`config.mk`:
```
export PLATFORM = ihp-sg13g2
export DESIGN_NAME = hazard_scoreboard
export DESIGN_NICKNAME = d
export VERILOG_FILES = /design/src/rtl/hazard_scoreboard.sv
export SDC_FILE = /design/constraint.sdc
export NUM_CORES = 1
export LEC_CHECK = 0
export ABC_AREA = 0
export BUFFER_PORTS_ARGS = -buffer_cell sg13g2_buf_4
export CAP_MARGIN = 20
export CORE_ASPECT_RATIO = 0.9
export CORE_MARGIN = 25
export CORE_UTILIZATION = 57
export CTS_CLUSTER_DIAMETER = 60
export DETAILED_ROUTE_END_ITERATION = 6
export PLACE_DENSITY = 0.8
export SLEW_MARGIN = 20
export SYNTH_ARGS = -nofsm -noshare
export SYNTH_HDL_FRONTEND = slang
export SYNTH_SLANG_ARGS = --single-unit
```
`constraint.sdc`:
```
create_clock -name clk -period 2.1 [get_ports clk]
set_input_delay 0.105 -clock clk [delete_from_list [all_inputs] [get_ports clk]]
set_output_delay 0.105 -clock clk [all_outputs]
set_load 0.03 [all_outputs]
```
`src/rtl/hazard_scoreboard.sv`:
```
// hazard_scoreboard
// ID-stage hazard resolution for the five-stage pipeline. Tracks the GRF
// writers sitting in E, M and W together with the cycles each one still needs
// before its result can be forwarded. From that it raises the ID stall and
// picks a forwarding source for rs and rt. A countdown models the multi-cycle
// mult/div unit so that HI/LO consumers wait until it is idle.

module hazard_scoreboard #(
   parameter int TW          = 5,
   parameter int MULT_CYCLES = 5,
   parameter int DIV_CYCLES  = 10
) (
   input  logic          clk,
   input  logic          reset,
   input  logic          ifReGrf1_Id,
   input  logic          ifReGrf2_Id,
   input  logic [4:0]    grfRa1_Id,
   input  logic [4:0]    grfRa2_Id,
   input  logic [TW-1:0] tUseRs_Id,
   input  logic [TW-1:0] tUseRt_Id,
   input  logic          ifWrGrf_Id,
   input  logic [4:0]    grfWa_Id,
   input  logic [TW-1:0] tNew_Id,
   input  logic          mdUse_Id,
   input  logic          mdStart_Id,
   input  logic          isDiv_Id,
   output logic          stall,
   output logic [1:0]    fwdSelRs,
   output logic [1:0]    fwdSelRt,
   output logic          fwdRdyRs,
   output logic          fwdRdyRt,
   output logic          mdBusy,
   output logic [31:0]   stallCount
);

   // One in-flight GRF writer. An entry with valid = 0 is a bubble.
   typedef struct packed {
      logic          valid;
      logic [4:0]    wa;
      logic [TW-1:0] tnew;
   } entry_t;

   // Result of looking an operand address up in the scoreboard.
   typedef struct packed {
      logic          hit;
      logic [1:0]    code;
      logic [TW-1:0] tnew;
   } match_t;

   localparam logic [1:0]    SEL_GRF   = 2'd0;
   localparam logic [1:0]    SEL_E     = 2'd1;
   localparam logic [1:0]    SEL_M     = 2'd2;
   localparam logic [1:0]    SEL_W     = 2'd3;
   localparam logic [4:0]    MULT_LOAD = 5'(MULT_CYCLES);
   localparam logic [4:0]    DIV_LOAD  = 5'(DIV_CYCLES);
   localparam logic [TW-1:0] TNEW_ONE  = TW'(1);
   localparam logic [31:0]   CNT_MAX   = 32'hFFFF_FFFF;

   // Decrement that sticks at zero: a result that is ready stays ready.
   function automatic logic [TW-1:0] sat_dec(input logic [TW-1:0] v);
      logic [TW-1:0] r;
      if (v == {TW{1'b0}}) begin
         r = {TW{1'b0}};
      end else begin
         r = v - TNEW_ONE;
      end
      return r;
   endfunction

   // Move an entry one stage down the pipe, one cycle closer to ready.
   function automatic entry_t age_entry(input entry_t e);
      entry_t r;
      r.valid = e.valid;
      r.wa    = e.wa;
      r.tnew  = sat_dec(e.tnew);
      return r;
   endfunction

   // Youngest writer of address a; $0 never matches since it is never written.
   function automatic match_t find_match(input logic [4:0] a,
                                         input entry_t     e,
                                         input entry_t     m,
                                         input entry_t     w);
      match_t r;
      r = '0;
      if (a == 5'd0) begin
         r = '0;
      end else if (e.valid && (e.wa == a)) begin
         r.hit  = 1'b1;
         r.code = SEL_E;
         r.tnew = e.tnew;
      end else if (m.valid && (m.wa == a)) begin
         r.hit  = 1'b1;
         r.code = SEL_M;
         r.tnew = m.tnew;
      end else if (w.valid && (w.wa == a)) begin
         r.hit  = 1'b1;
         r.code = SEL_W;
         r.tnew = w.tnew;
      end else begin
         r = '0;
      end
      return r;
   endfunction

   entry_t      e_q, m_q, w_q;
   entry_t      e_d, m_d, w_d;
   entry_t      id_entry;
   logic [4:0]  cnt_q, cnt_d;
   logic [31:0] stall_cnt_q, stall_cnt_d;

   match_t      rs_match;
   match_t      rt_match;
   logic        rs_haz;
   logic        rt_haz;
   logic        md_haz;

   // Look both source operands up and derive forward selects and hazards.
   always_comb begin
      rs_match = find_match(grfRa1_Id, e_q, m_q, w_q);
      rt_match = find_match(grfRa2_Id, e_q, m_q, w_q);

      rs_haz = 1'b0;
      rt_haz = 1'b0;
      fwdSelRs = SEL_GRF;
      fwdSelRt = SEL_GRF;

      if (ifReGrf1_Id && rs_match.hit) begin
         fwdSelRs = rs_match.code;
         rs_haz   = (rs_match.tnew > tUseRs_Id);
      end else begin
         fwdSelRs = SEL_GRF;
         rs_haz   = 1'b0;
      end

      if (ifReGrf2_Id && rt_match.hit) begin
         fwdSelRt = rt_match.code;
         rt_haz   = (rt_match.tnew > tUseRt_Id);
      end else begin
         fwdSelRt = SEL_GRF;
         rt_haz   = 1'b0;
      end

      fwdRdyRs = (fwdSelRs != SEL_GRF) && (rs_match.tnew == {TW{1'b0}});
      fwdRdyRt = (fwdSelRt != SEL_GRF) && (rt_match.tnew == {TW{1'b0}});
   end

   // Combine operand hazards with the mult/div busy condition into the stall.
   always_comb begin
      mdBusy = (cnt_q != 5'd0);
      md_haz = mdUse_Id && mdBusy;
      stall  = rs_haz || rt_haz || md_haz;
   end

   // Next scoreboard contents: shift E->M->W, admit the ID writer unless stalled.
   always_comb begin
      id_entry = '0;
      if (ifWrGrf_Id && (grfWa_Id != 5'd0)) begin
         id_entry.valid = 1'b1;
         id_entry.wa    = grfWa_Id;
         id_entry.tnew  = tNew_Id;
      end else begin
         id_entry = '0;
      end

      if (stall) begin
         e_d = '0;
      end else begin
         e_d = id_entry;
      end

      m_d = age_entry(e_q);
      w_d = age_entry(m_q);
   end

   // Mult/div countdown: reload on an accepted issue, otherwise run down to zero.
   always_comb begin
      cnt_d = cnt_q;
      if (mdStart_Id && !stall) begin
         if (isDiv_Id) begin
            cnt_d = DIV_LOAD;
         end else begin
            cnt_d = MULT_LOAD;
         end
      end else if (cnt_q != 5'd0) begin
         cnt_d = cnt_q - 5'd1;
      end else begin
         cnt_d = cnt_q;
      end
   end

   // Stall cycle counter, saturating at all ones.
   always_comb begin
      stall_cnt_d = stall_cnt_q;
      if (stall && (stall_cnt_q != CNT_MAX)) begin
         stall_cnt_d = stall_cnt_q + 32'd1;
      end else begin
         stall_cnt_d = stall_cnt_q;
      end
   end

   // State registers; reset drops every in-flight writer and the busy count at once.
   always_ff @(posedge clk or posedge reset) begin
      if (reset) begin
         e_q         <= '0;
         m_q         <= '0;
         w_q         <= '0;
         cnt_q       <= 5'd0;
         stall_cnt_q <= 32'd0;
      end else begin
         e_q         <= e_d;
         m_q         <= m_d;
         w_q         <= w_d;
         cnt_q       <= cnt_d;
         stall_cnt_q <= stall_cnt_d;
      end
   end

   assign stallCount = stall_cnt_q;

endmodule

```
* Yosys cells after proc, flatten, opt, wreduce, memory -nomap -nowiden
Index checks and enable logic that the tools add are counted.
** Word-level totals
- Register bits :: 70
- Output and inout port bits :: 40
- Word-level logic and storage cells :: 71
** Operators by class
- Equality and inequality tests :: 7
- Magnitude comparators :: 2
- Mux-type cells :: 19
- $add $sub $neg :: 4
- Reductions and logical operators :: 28
** Operators with widths (count)
- $mux W8 :: 8
- $add A32 B1 Y32 const B :: 1
- $ne A32 B32 Y1 const B :: 1
- $eq A5 B5 Y1 :: 6
- $logic_not A5 Y1 :: 6
- $mux W11 :: 2
- $mux W5 :: 4
- $sub A5 B1 Y5 const B :: 3
- $logic_and A1 B1 Y1 :: 14
- $gt A5 B5 Y1 :: 2
- $reduce_bool A5 Y1 :: 2
- $reduce_bool A2 Y1 :: 3
- $mux W2 :: 2
- $mux W4 :: 1
- $logic_or A1 B1 Y1 :: 2
- $mux W1 :: 2
- $logic_not A1 Y1 :: 1

* Depth between registers and ports, before layout
Gate-level depths: netlist of run 1.
- Depth in word-level cells :: 13
- Gate-level depth with buffers :: 14
- Mapped depth without buffers :: 10

* Worst setup path before layout of run 1
OpenSTA, ideal clock, no wires.
- Kind :: register -> register
- From :: register e_q[7] (netlist bit)
- To :: register stall_cnt_q[16], in the netlist stallCount[16]
- Path buffers :: 3
- Cell stages (with the launch flop) :: 14
- Arrival time :: 1.714 ns
- Setup slack :: 0.259 ns
- Cell sequence :: dfrbpq_1 xor2_1 nor4_1 and3_1 buf_8 a21oi_1 a221oi_1 a221oi_1 o21ai_1 a22oi_1 buf_4 buf_16 nor4_1 xor2_1
** Between the ends
- Cells in the longest elaborated chain, start to end :: 9
- Elaborated cells between the ends (all ways) :: 17
** RTL lines
- start, declared :: line 106 : entry_t e_q, m_q, w_q;
- start signal, assigned :: line 205 : e_q <= '0;
- start signal, assigned :: line 211 : e_q <= e_d;
- $eq A5 B5 Y1 :: line 88 : end else if (e.valid && (e.wa == a)) begin
- $logic_and A1 B1 Y1 :: line 88
- $mux W8 :: line 88
- $mux W8 :: line 86 : if (a == 5'd0) begin
- $gt A5 B5 Y1 (tied with other cells) :: line 130 : rs_haz = (rs_match.tnew > tUseRs_Id);
- $mux W1, on equally long branches :: line 128, 136
- $logic_or A1 B1 Y1 * (2 in a row) :: line 152 : stall = rs_haz || rt_haz || md_haz;
- $logic_and A1 B1 Y1 * :: line 195 : if (stall && (stall_cnt_q != CNT_MAX)) begin
- end signal, assigned :: line 215 : stall_cnt_q <= stall_cnt_d;
- end, declared :: line 110 : logic [31:0] stall_cnt_q, stall_cnt_d;
Mark *: on every way between the ends. The rest lies on a longest branch, timed or not.
A chain may end at the register's enable or synchronous reset.

* Final worst setup path of run 1
- From :: register m_q[8] (netlist bit)
- To :: output stall
** Between the ends
- Cells in the longest elaborated chain, start to end :: 9
- Elaborated cells between the ends (all ways) :: 18
** RTL lines
- start, declared :: line 106
- start signal, assigned :: line 212 : m_q <= m_d;
- $eq A5 B5 Y1 :: line 92 : end else if (m.valid && (m.wa == a)) begin
- $logic_and A1 B1 Y1 :: line 92
- $mux W8 :: line 92
- $mux W8 :: line 88
- $mux W8 :: line 86
- $gt A5 B5 Y1 (tied with other cells) :: line 130
- $mux W1, on equally long branches :: line 128, 136
- $logic_or A1 B1 Y1 * (2 in a row) :: line 152
- end, declared :: line 27 : output logic stall,
Marks and branches as above.

==> results of run 1 <==
worst min-delay path, stage by stage:
cell and delay [ns]:
buf_4 0.06, nand2_2 0.07, mux2_1 0.11
kinds of logic after synthesis:
| kind of cell | Yosys count | share of synthesized area (%) |
|---|---|---|
| buffers and inverters | 54 | 5.94 |
| AOI/OAI and AO/OA | 58 | 8.49 |
| xor gates and xnor gates | 61 | 12.2 |
| and+or+nand+nor | 181 | 24.3 |
| DFF | 70 | 47.3 |
| muxes | 7 | 1.75 |
routing by layer:
metal | part of all wire, % | track usage, %
Metal5 | 0.28 | 0.0931
Metal4 | 4.4 | 0.242
Metal3 | 44 | 13.2
Metal2 | 52 | 20.6
cells in the final DEF, fill, tap and decap left out, types with 8 or more instances in the layout:
cell,netlist,routed
buf_8,3,23
buf_1,7,59
dfrbpq_1,70,63
nand3_1,18,18
xor2_1,34,34
buf_4,2,82
dlygate4sd3_1,0,12
o21ai_1,26,26
a21oi_1,12,10
nor3_1,48,27
nand2_1,20,19
and3_1,13,13
nor2_1,23,21
nor3_2,0,21
xnor2_1,27,27
inv_1,38,47
nor4_2,6,14
and2_1,9,8
a221oi_1,12,12
power by group through the flow:
stage | sequential (W) | clock (W) | combinational (W)
floorplan | 0.00228 | 0 | 0.000382
global placement | 0.00222 | 0 | 0.000733
detailed placement | 0.00223 | 0 | 0.000757
CTS | 0.00221 | 0.000962 | 0.000805
global route | 0.00224 | 0.00102 | 0.000956
finish | 0.00222 | 0.000954 | 0.000884
sequential cells by signal, summed over array words and instances (netlist names):
| name | flops |
|---|---|
| cnt_q | 5 |
| e_q | 11 |
| m_q | 11 |
| stallCount | 32 |
| w_q | 11 |
final timing paths:
path / slack [ns] / endpoint / from
max: -0.04 / stall / m_q[8]
max reg2reg: -0.03 / stallCount[16] / m_q[6]
max in group asynchronous: 1.42 / cnt_q[2] / reset
min: 0.07 / cnt_q[2] / mdStart_Id
min reg2reg: 0.23 / m_q[6] / e_q[6]
min in group asynchronous: 0.09 / e_q[5] / reset
stage by stage:
| step | hold WS [ns] | area, µm² | cells | power, W |
|---|---|---|---|---|
| floorplan | 0.193 | 7240 | 431 | 0.00266 |
| global placement | 0.225 | 8430 | 523 | 0.00295 |
| detailed placement | 0.229 | 8430 | 523 | 0.00298 |
| CTS | 0.0510 | 9320 | 585 | 0.00398 |
| global route | 0.0587 | 9880 | 610 | 0.00422 |
| finish | 0.0676 | 9880 | 610 | 0.00406 |
cell type report:
class                   instances  area, µm²
inverters                      38        220
fillers                       435       2170
repair buffers                168       2120
clock buffers                  17        392
flip-flops and latches         70       3440
clock inverters                10       54.4
multi-input cells             307       3650
what timing repair did:
item / 4_1_cts / 5_1_grt
endpoints found under the setup margin: 14 / 50
gates resized for setup: 17 / 44
hold endpoints to repair: 13 / 0
pin swaps: 20 / 51
hold buffers: 12 / 0
setup buffers: 23 / 25
==> key figures, run 1 <==
Run status
  • Status: complete, but fails checks
  • Failing checks: max-fanout violations, negative setup slack

Routing
  • WL final: 17000 µm
  • DRT Pass-1 Iters: 4
  • Metal4 routed WL: 748 µm
  • DRC violations left: 0
  • WL per Instance: 27.8 µm
  • Routed vias/inst: 6.23
  • Routed Antenna Nets: 0
  • Metal3 WL: 7430 µm
  • Initial DRC Count: 268
  • Via total after detailed routing: 3803
  • Wl on Metal2: 8750 µm

Floorplanning
  • Die Width: 169 µm
  • Starting density of the core: 60.1%
  • Die Ht: 157 µm
  • Top-Level Pins: 78
  • Die area: 0.0265 mm²
  • TAP cells: 0
  • Rows: 27
  • Total core area: 0.0121 mm²

Pwr
  • Internal power: 0.00309 W
  • Peak VDD IR: 8140 µV
  • Comb power frac: 21.8%
  • Sw Share: 23.9%
  • Clock Power Share: 23.5%
  • Share of power burned in registers: 54.7%
  • Leakage power: 222 nW
  • PwrDens: 411 mW/mm²
  • Switching power: 0.000970 W

Critical path
  • Required @ worst endpoint: 2.00 ns
  • Slowest stage delay, CP: 0.21 ns
  • R2r worst-path depth: 14
  • CP max FO: 6
  • Worst Setup End Kind: primary output
  • Critical path class: reg2out
  • Crit path DAT: 2.03 ns
  • CP top delay family: simple AND/OR/NAND/NOR gates
  • CP Launch Type: register
  • Critical-path cell list: xnor2_1, and2_1, nand2_2, a221oi_1, buf_2, nor3_2, nor4_2, o21ai_1, a22oi_1, buf_8, buf_16, inv_8, buf_16
  • Critical Path Stages: 13
  • Most frequent CP cell: buf_16
  • Slowest stage cell, crit path: dfrbpq_1
  • CP Buf/Inv Count: 5

STA
  • F_max: 468 MHz
  • Minimum clock period: 2.14 ns
  • Final Cycle Share: 102%
  • Worst-margin pin slew: 0.388 ns
  • Slew HR: 84.5%
  • Pins over their fanout limit: 1
  • Setup_tns: -0.152 ns
  • Final Skew: 0.00448 ns
  • Final hold viol count: 0
  • Pins Over Slew Limit: 0
  • Setup slack after layout: -0.0390 ns
  • Final setup viols: 11
  • RSZ-0062 raised after global routing: true

Clock network
  • CTS buffer count: 17
  • CTS tree: done
  • Clock latency on the worst-skew pair: 0.33 ns
  • H-tree depth: 4
  • Worst-path clk slew: 0.03 ns
  • Clk sinks: 70
  • CTS Buffer Depth: 2
  • CTS root buf: buf_4

Global route
  • Initial antenna violation count: 0
  • Global Route Usage Sum: 8.32%
  • Largest net degree at the start of global routing: 17
  • Global route overflow: 0
  • First-pass GRT wire length: 24800 µm
  • Number of global-route vias before repair: 3737

Synth
  • Area leader, netlist: dfrbpq_1
  • Warnings, synthesis: 1
  • Sequential fraction of the synthesis area: 47.3%
  • Syn Nets: 469
  • Flops & latches, synth: 70
  • Post-Synthesis Cells: 431
  • Mapped cell area: 0.00724 mm²
  • Top-count cell post-synth: dfrbpq_1
  • Top_reg_cell synth: dfrbpq_1
  • Commonest cells post-synth: dfrbpq_1 (70), nor3_1 (48), inv_1 (38), xor2_1 (34), xnor2_1 (27)
  • Avg Synthesized Cell Area: 16.8 µm²
  • Share of the synthesized area in the top cell type: 47.3%
  • Unique cell type count in the Yosys netlist: 32
  • Top cells by area, synth: dfrbpq_1 (47%), xor2_1 (6.8%), nor3_1 (6.0%), xnor2_1 (5.4%), o21ai_1 (3.3%)

Placed design
  • DPL Wire Length: 12400 µm
  • Final GP Congestion: 0.534
  • Place WS: -0.0345 ns
  • Port Buffers: 77

Run
  • Max Cap Viol: 0

Cells and area
  • Area delta synth->final: 36.4%
  • Share of cells above drive strength 1: 27.7%
  • # diodes: 0
  • # nets final: 640
  • Utilization after layout: 82.0%

Min path
  • Hold Path Class: in2reg
  • WHS Path Cells: 3
Note: power is estimated with default switching activity, not from simulation.
==> inputs of run 2 (changes only) <==
- BUFFER_PORTS_ARGS: -buffer_cell sg13g2_buf_4 -> -buffer_cell sg13g2_buf_2
==> key figures, run 2 (synthesis gave the netlist of run 1 again) <==
Global route
  • First-pass GRT wire length: 25600 µm
  • Global route overflow: 0
  • Initial antenna violation count: 0
  • Largest net degree at the start of global routing: 17
  • Number of global-route vias before repair: 3794
  • Global Route Usage Sum: 8.59%

Floorplanning
  • Die area: 0.0265 mm²
  • TAP cells: 0
  • Starting density of the core: 60.1%
  • Rows: 27
  • Total core area: 0.0121 mm²
  • Top-Level Pins: 78
  • Die Width: 169 µm
  • Die Ht: 157 µm

Clock network
  • Clock latency on the worst-skew pair: 0.33 ns
  • CTS tree: done
  • CTS root buf: buf_4
  • CTS buffer count: 17
  • CTS Buffer Depth: 2
  • H-tree depth: 4
  • Worst-path clk slew: 0.03 ns
  • Clk sinks: 70

Critical path
  • Critical-path cell list: xor2_1, nor4_2, and3_2, buf_1, a21oi_1, a221oi_1, nor2_1, o21ai_1, a22oi_1, buf_8, buf_1, buf_8, buf_8, nor4_2, xor2_1
  • CP max FO: 6
  • Critical path class: reg2reg
  • CP Launch Type: register
  • CP top delay family: simple AND/OR/NAND/NOR gates
  • Slowest stage delay, CP: 0.26 ns
  • Crit path DAT: 2.44 ns
  • Slowest stage cell, crit path: a221oi_1
  • Required @ worst endpoint: 2.31 ns
  • Most frequent CP cell: buf_8
  • Worst Setup End Kind: register
  • CP Buf/Inv Count: 5

Routing
  • Routed Antenna Nets: 0
  • WL per Instance: 28.4 µm
  • Initial DRC Count: 326
  • WL final: 17100 µm
  • Via total after detailed routing: 3868
  • DRT Pass-1 Iters: 4
  • Routed vias/inst: 6.41
  • DRC violations left: 0

Cells and area
  • Share of cells above drive strength 1: 30.2%
  • Max reg flops: 32
  • Total area of sequential cells: 0.00345 mm²
  • # fillers: 462
  • # diodes: 0
  • Post-Layout Inst Area: 0.00951 mm²
  • Commonest non-fill, non-tap cell in the layout: buf_2
  • Most frequent cells in the layout: buf_2 (87), dfrbpq_1 (60), buf_1 (49)
  • Area delta synth->final: 31.3%
  • Multi-input logic area: 0.00367 mm²
  • Utilization after layout: 78.9%
  • # nets final: 633

Run status
  • Failing checks: max-fanout violations, negative setup slack
  • Status: complete, but fails checks

Placed design
  • Port Buffers: 77
  • DPL Wire Length: 12200 µm
  • DP Area: 0.00802 mm²
  • Final GP Congestion: 0.534

Pwr
  • PnR Total Power: 0.00404 W
  • Peak VDD IR: 4960 µV
  • PwrDens: 425 mW/mm²
  • Leakage power: 236 nW

STA
  • F_max: 448 MHz
  • Final hold viol count: 0
  • Pins over their fanout limit: 1
  • Minimum clock period: 2.23 ns
  • Final Cycle Share: 106%
  • Final setup viols: 28
  • RSZ-0062 raised after global routing: true
  • Final Skew: 0.00382 ns
  • Pins Over Slew Limit: 0
  • Slew HR: 88.6%
  • Worst-margin pin slew: 0.286 ns
  • Setup slack after layout: -0.131 ns

Min path
  • Hold Path Class: in2reg

Run
  • Max Cap Viol: 0
==> run 2: changes by cell type in the layout (fill, tap and decap cells not counted), sizes merged <==
cell,delta
buf,-7
==> run 2: repair_timing <==
action                                 4_1_cts  5_1_grt
cloned                                       0        0
setup buffers                               22       17
pin swaps                                   19       60
endpoints found under the hold margin       13        0
hold buffers                                12        0
gates resized for setup                     39       49
setup endpoints to repair                   15       39
==> run 2: through the flow <==
| step | worst slack, ns | setup TNS, ns | std cells | hold slack (ns) |
|---|---|---|---|---|
| final | -0.131 | -1.56 | 603 | 0.0610 |
| after global routing | -0.220 | -5.93 | 603 | 0.0432 |
| after detailed placement | -0.0456 | -0.123 | 526 | 0.225 |
| after global placement | 0.0262 | 0 | 526 | 0.223 |
| after floorplan | 0.259 | 0 | 431 | 0.193 |
| after CTS | -0.0340 | -0.0340 | 587 | 0.0562 |
==> run 2: routing by layer <==
layer   wire length [µm]  GRT usage (%)  up-vias
Metal1                 -              -     1897
Metal5                64              0        -
Metal2              8750           22.3     1788
Metal4               828         0.0692        8
Metal3              7500           13.1      175
==> run 2: layout make-up <==
| cell class | instances | area share (%) |
|---|---|---|
| multi-input combinational | 307 | 38.6 |
| sequential | 70 | 36.2 |
| timing repair buffer | 161 | 18.1 |
| clock buffer | 17 | 4.12 |
| inverter | 38 | 2.31 |
| clock inverter | 10 | 0.572 |
==> run 2: path summary, 6_finish.rpt <==
path,startpoint,endpoint,slack [ns],cells after the start
hold / removal,mdStart_Id,cnt_q[4],0.06,3
min in group asynchronous,reset,e_q[7],0.13,2
hold reg to reg,e_q[10],m_q[10],0.23,0
max in group asynchronous,reset,stallCount[20],1.38,5
setup reg to reg,e_q[7],stallCount[16],-0.13,15
setup / recovery,e_q[7],stallCount[16],-0.13,15
==> run 2: power by group <==
group	total (W)	switching [W]	internal [W]
registers	0.00221	0.000137	0.00207
logic	0.000854	0.000465	0.000389
clock network	0.000973	0.000385	0.000588
total	0.00404	0.000987	0.00305
==> run 2: worst min-delay path, cell delays in order <==
cell and delay (ns):
buf_2 0.06, nand2_2 0.10, and3_1 0.10
==> inputs of run 3 (changes only) <==
--- a/config.mk
+++ b/config.mk
@@ -16,3 +16,3 @@
 export PLACE_DENSITY = 0.8
-export SLEW_MARGIN = 20
+export SLEW_MARGIN = 0
 export SYNTH_ARGS = -nofsm -noshare
==> constraint.sdc (replaced) <==
create_clock -name clk -period 2.1 [get_ports clk]
set_input_delay 0.21 -clock clk [delete_from_list [all_inputs] [get_ports clk]]
set_output_delay 0.21 -clock clk [all_outputs]
set_load 0.03 [all_outputs]
==> key figures, run 3 (synthesis gave the netlist of run 1 again) <==
Routing
  • Via total after detailed routing: 3825
  • WL final: 17100 µm
  • DRT Pass-1 Iters: 5
  • Initial DRC Count: 285
  • Metal4 routed WL: 896 µm
  • Wl on Metal2: 8810 µm
  • Metal3 WL: 7410 µm
  • DRC violations left: 0
  • WL per Instance: 28.8 µm
  • Max layer used: Metal5
  • Routed Antenna Nets: 0
  • Routed vias/inst: 6.43

STA
  • Slew HR: 88.0%
  • Final hold viol count: 0
  • Worst-margin pin slew: 0.301 ns
  • Minimum clock period: 2.28 ns
  • Final setup viols: 37
  • Final Cycle Share: 108%
  • Final Skew: 0.00500 ns
  • RSZ-0062 raised after global routing: true
  • Pins Over Slew Limit: 0
  • Worst hold slack: 0.0387 ns
  • F_max: 439 MHz
  • Pins over their fanout limit: 1
  • Setup slack after layout: -0.176 ns

Floorplanning
  • Die Ht: 157 µm
  • Die area: 0.0265 mm²
  • Starting density of the core: 60.1%
  • Total core area: 0.0121 mm²
  • Top-Level Pins: 78
  • TAP cells: 0
  • Die Width: 169 µm
  • Rows: 27

Placed design
  • Inst Count DP: 538
  • DPL Wire Length: 12600 µm
  • Final GP Congestion: 0.537
  • Port Buffers: 77

Global route
  • Number of global-route vias before repair: 3660
  • Largest net degree at the start of global routing: 17
  • Global Route Usage Sum: 8.24%
  • Global route overflow: 0
  • Initial antenna violation count: 0
  • First-pass GRT wire length: 24500 µm

Cells and area
  • # nets final: 625
  • Commonest non-fill, non-tap cell in the layout: buf_2
  • # diodes: 0
  • Max reg flops: 32
  • Most frequent cells in the layout: buf_2 (87), dfrbpq_1 (59), buf_1 (54)
  • Share of cells above drive strength 1: 29.2%
  • Utilization after layout: 77.2%
  • Area delta synth->final: 28.4%
  • Fin cells: 595

Clock network
  • CTS buffer count: 17
  • H-tree depth: 4
  • Worst-path clk slew: 0.04 ns
  • Clk sinks: 70
  • Clock latency on the worst-skew pair: 0.33 ns
  • CTS Buffer Depth: 2
  • CTS root buf: buf_4
  • CTS tree: done

Critical path
  • Required @ worst endpoint: 1.89 ns
  • CP Launch Type: register
  • Critical path class: reg2out
  • CP max FO: 3
  • Crit path DAT: 2.07 ns
  • Worst Setup End Kind: primary output

Pwr
  • Peak VDD IR: 10300 µV
  • Leakage power: 244 nW
  • PnR Total Power: 0.00402 W
  • PwrDens: 432 mW/mm²

Min path
  • Hold Path Class: in2reg

Run
  • Max Cap Viol: 0

Run status
  • Status: complete, but fails checks
  • Failing checks: max-fanout violations, negative setup slack
run 3: changes by cell type in the layout (fill, tap and decap cells not counted), sizes merged:
cell	delta
buf	+4
dlygate4sd3	-12
run 3: path summary, 6_finish.rpt:
path                       startpoint        endpoint  slack [ns]  cells after the start
setup / recovery               w_q[6]           stall       -0.18                     14
hold / removal             tNew_Id[4]          e_q[4]        0.04                      3
setup reg to reg               w_q[6]  stallCount[25]       -0.15                     16
hold reg to reg                m_q[9]          w_q[9]        0.23                      0
max in group asynchronous       reset   stallCount[8]        1.30                      4
min in group asynchronous       reset          e_q[8]        0.24                      2
run 3: report_power, final:
part | total (W) | internal, W | switching [W]
clock network | 0.000955 | 0.000587 | 0.000368
logic | 0.000840 | 0.000376 | 0.000464
registers | 0.00223 | 0.00207 | 0.000151
total | 0.00402 | 0.00304 | 0.000984
run 3: layout make-up:
| type | count | area (µm²) |
|---|---|---|
| clock buffer | 17 | 392 |
| clock inverter | 10 | 54.4 |
| fill | 477 | 2750 |
| inverter | 38 | 220 |
| multi-input combinational | 307 | 3630 |
| sequential | 70 | 3450 |
| timing repair buffer | 153 | 1550 |
run 3: routing by layer:
layer / vias up / GRT usage, %
Metal1: 1887 / -
Metal2: 1769 / 21.0
Metal3: 165 / 12.8
Metal4: 4 / 0.242
Metal5: - / 0
run 3: timing repair:
action	in CTS	in global routing
resized for setup	30	47
endpoints found under the setup margin	7	51
setup buffers	20	15
cloned	0	0
hold buffers	0	0
pin swaps	18	45
run 3: through the flow:
step	instance area, µm²	setup slack [ns]	TNS (ns)
6_report	9300	-0.176	-2.00
3_5_place_dp	8130	-0.116	-1.05
2_1_floorplan	7240	0.248	0
4_1_cts	8880	-0.0996	-0.723
3_3_place_gp	8130	0.0337	0
5_1_grt	9300	-0.336	-9.24
run 3: critical path: stages (launching register included):
cell and delay (ns):
dfrbpq_2 0.20, xnor2_1 0.13, nand3_1 0.17, buf_2 0.12
buf_1 0.10, nor3_1 0.13, a221oi_1 0.15, o21ai_1 0.14
o21ai_1 0.07, o21ai_1 0.13, a22oi_1 0.13, buf_8 0.11
buf_16 0.07, inv_8 0.02, buf_16 0.06
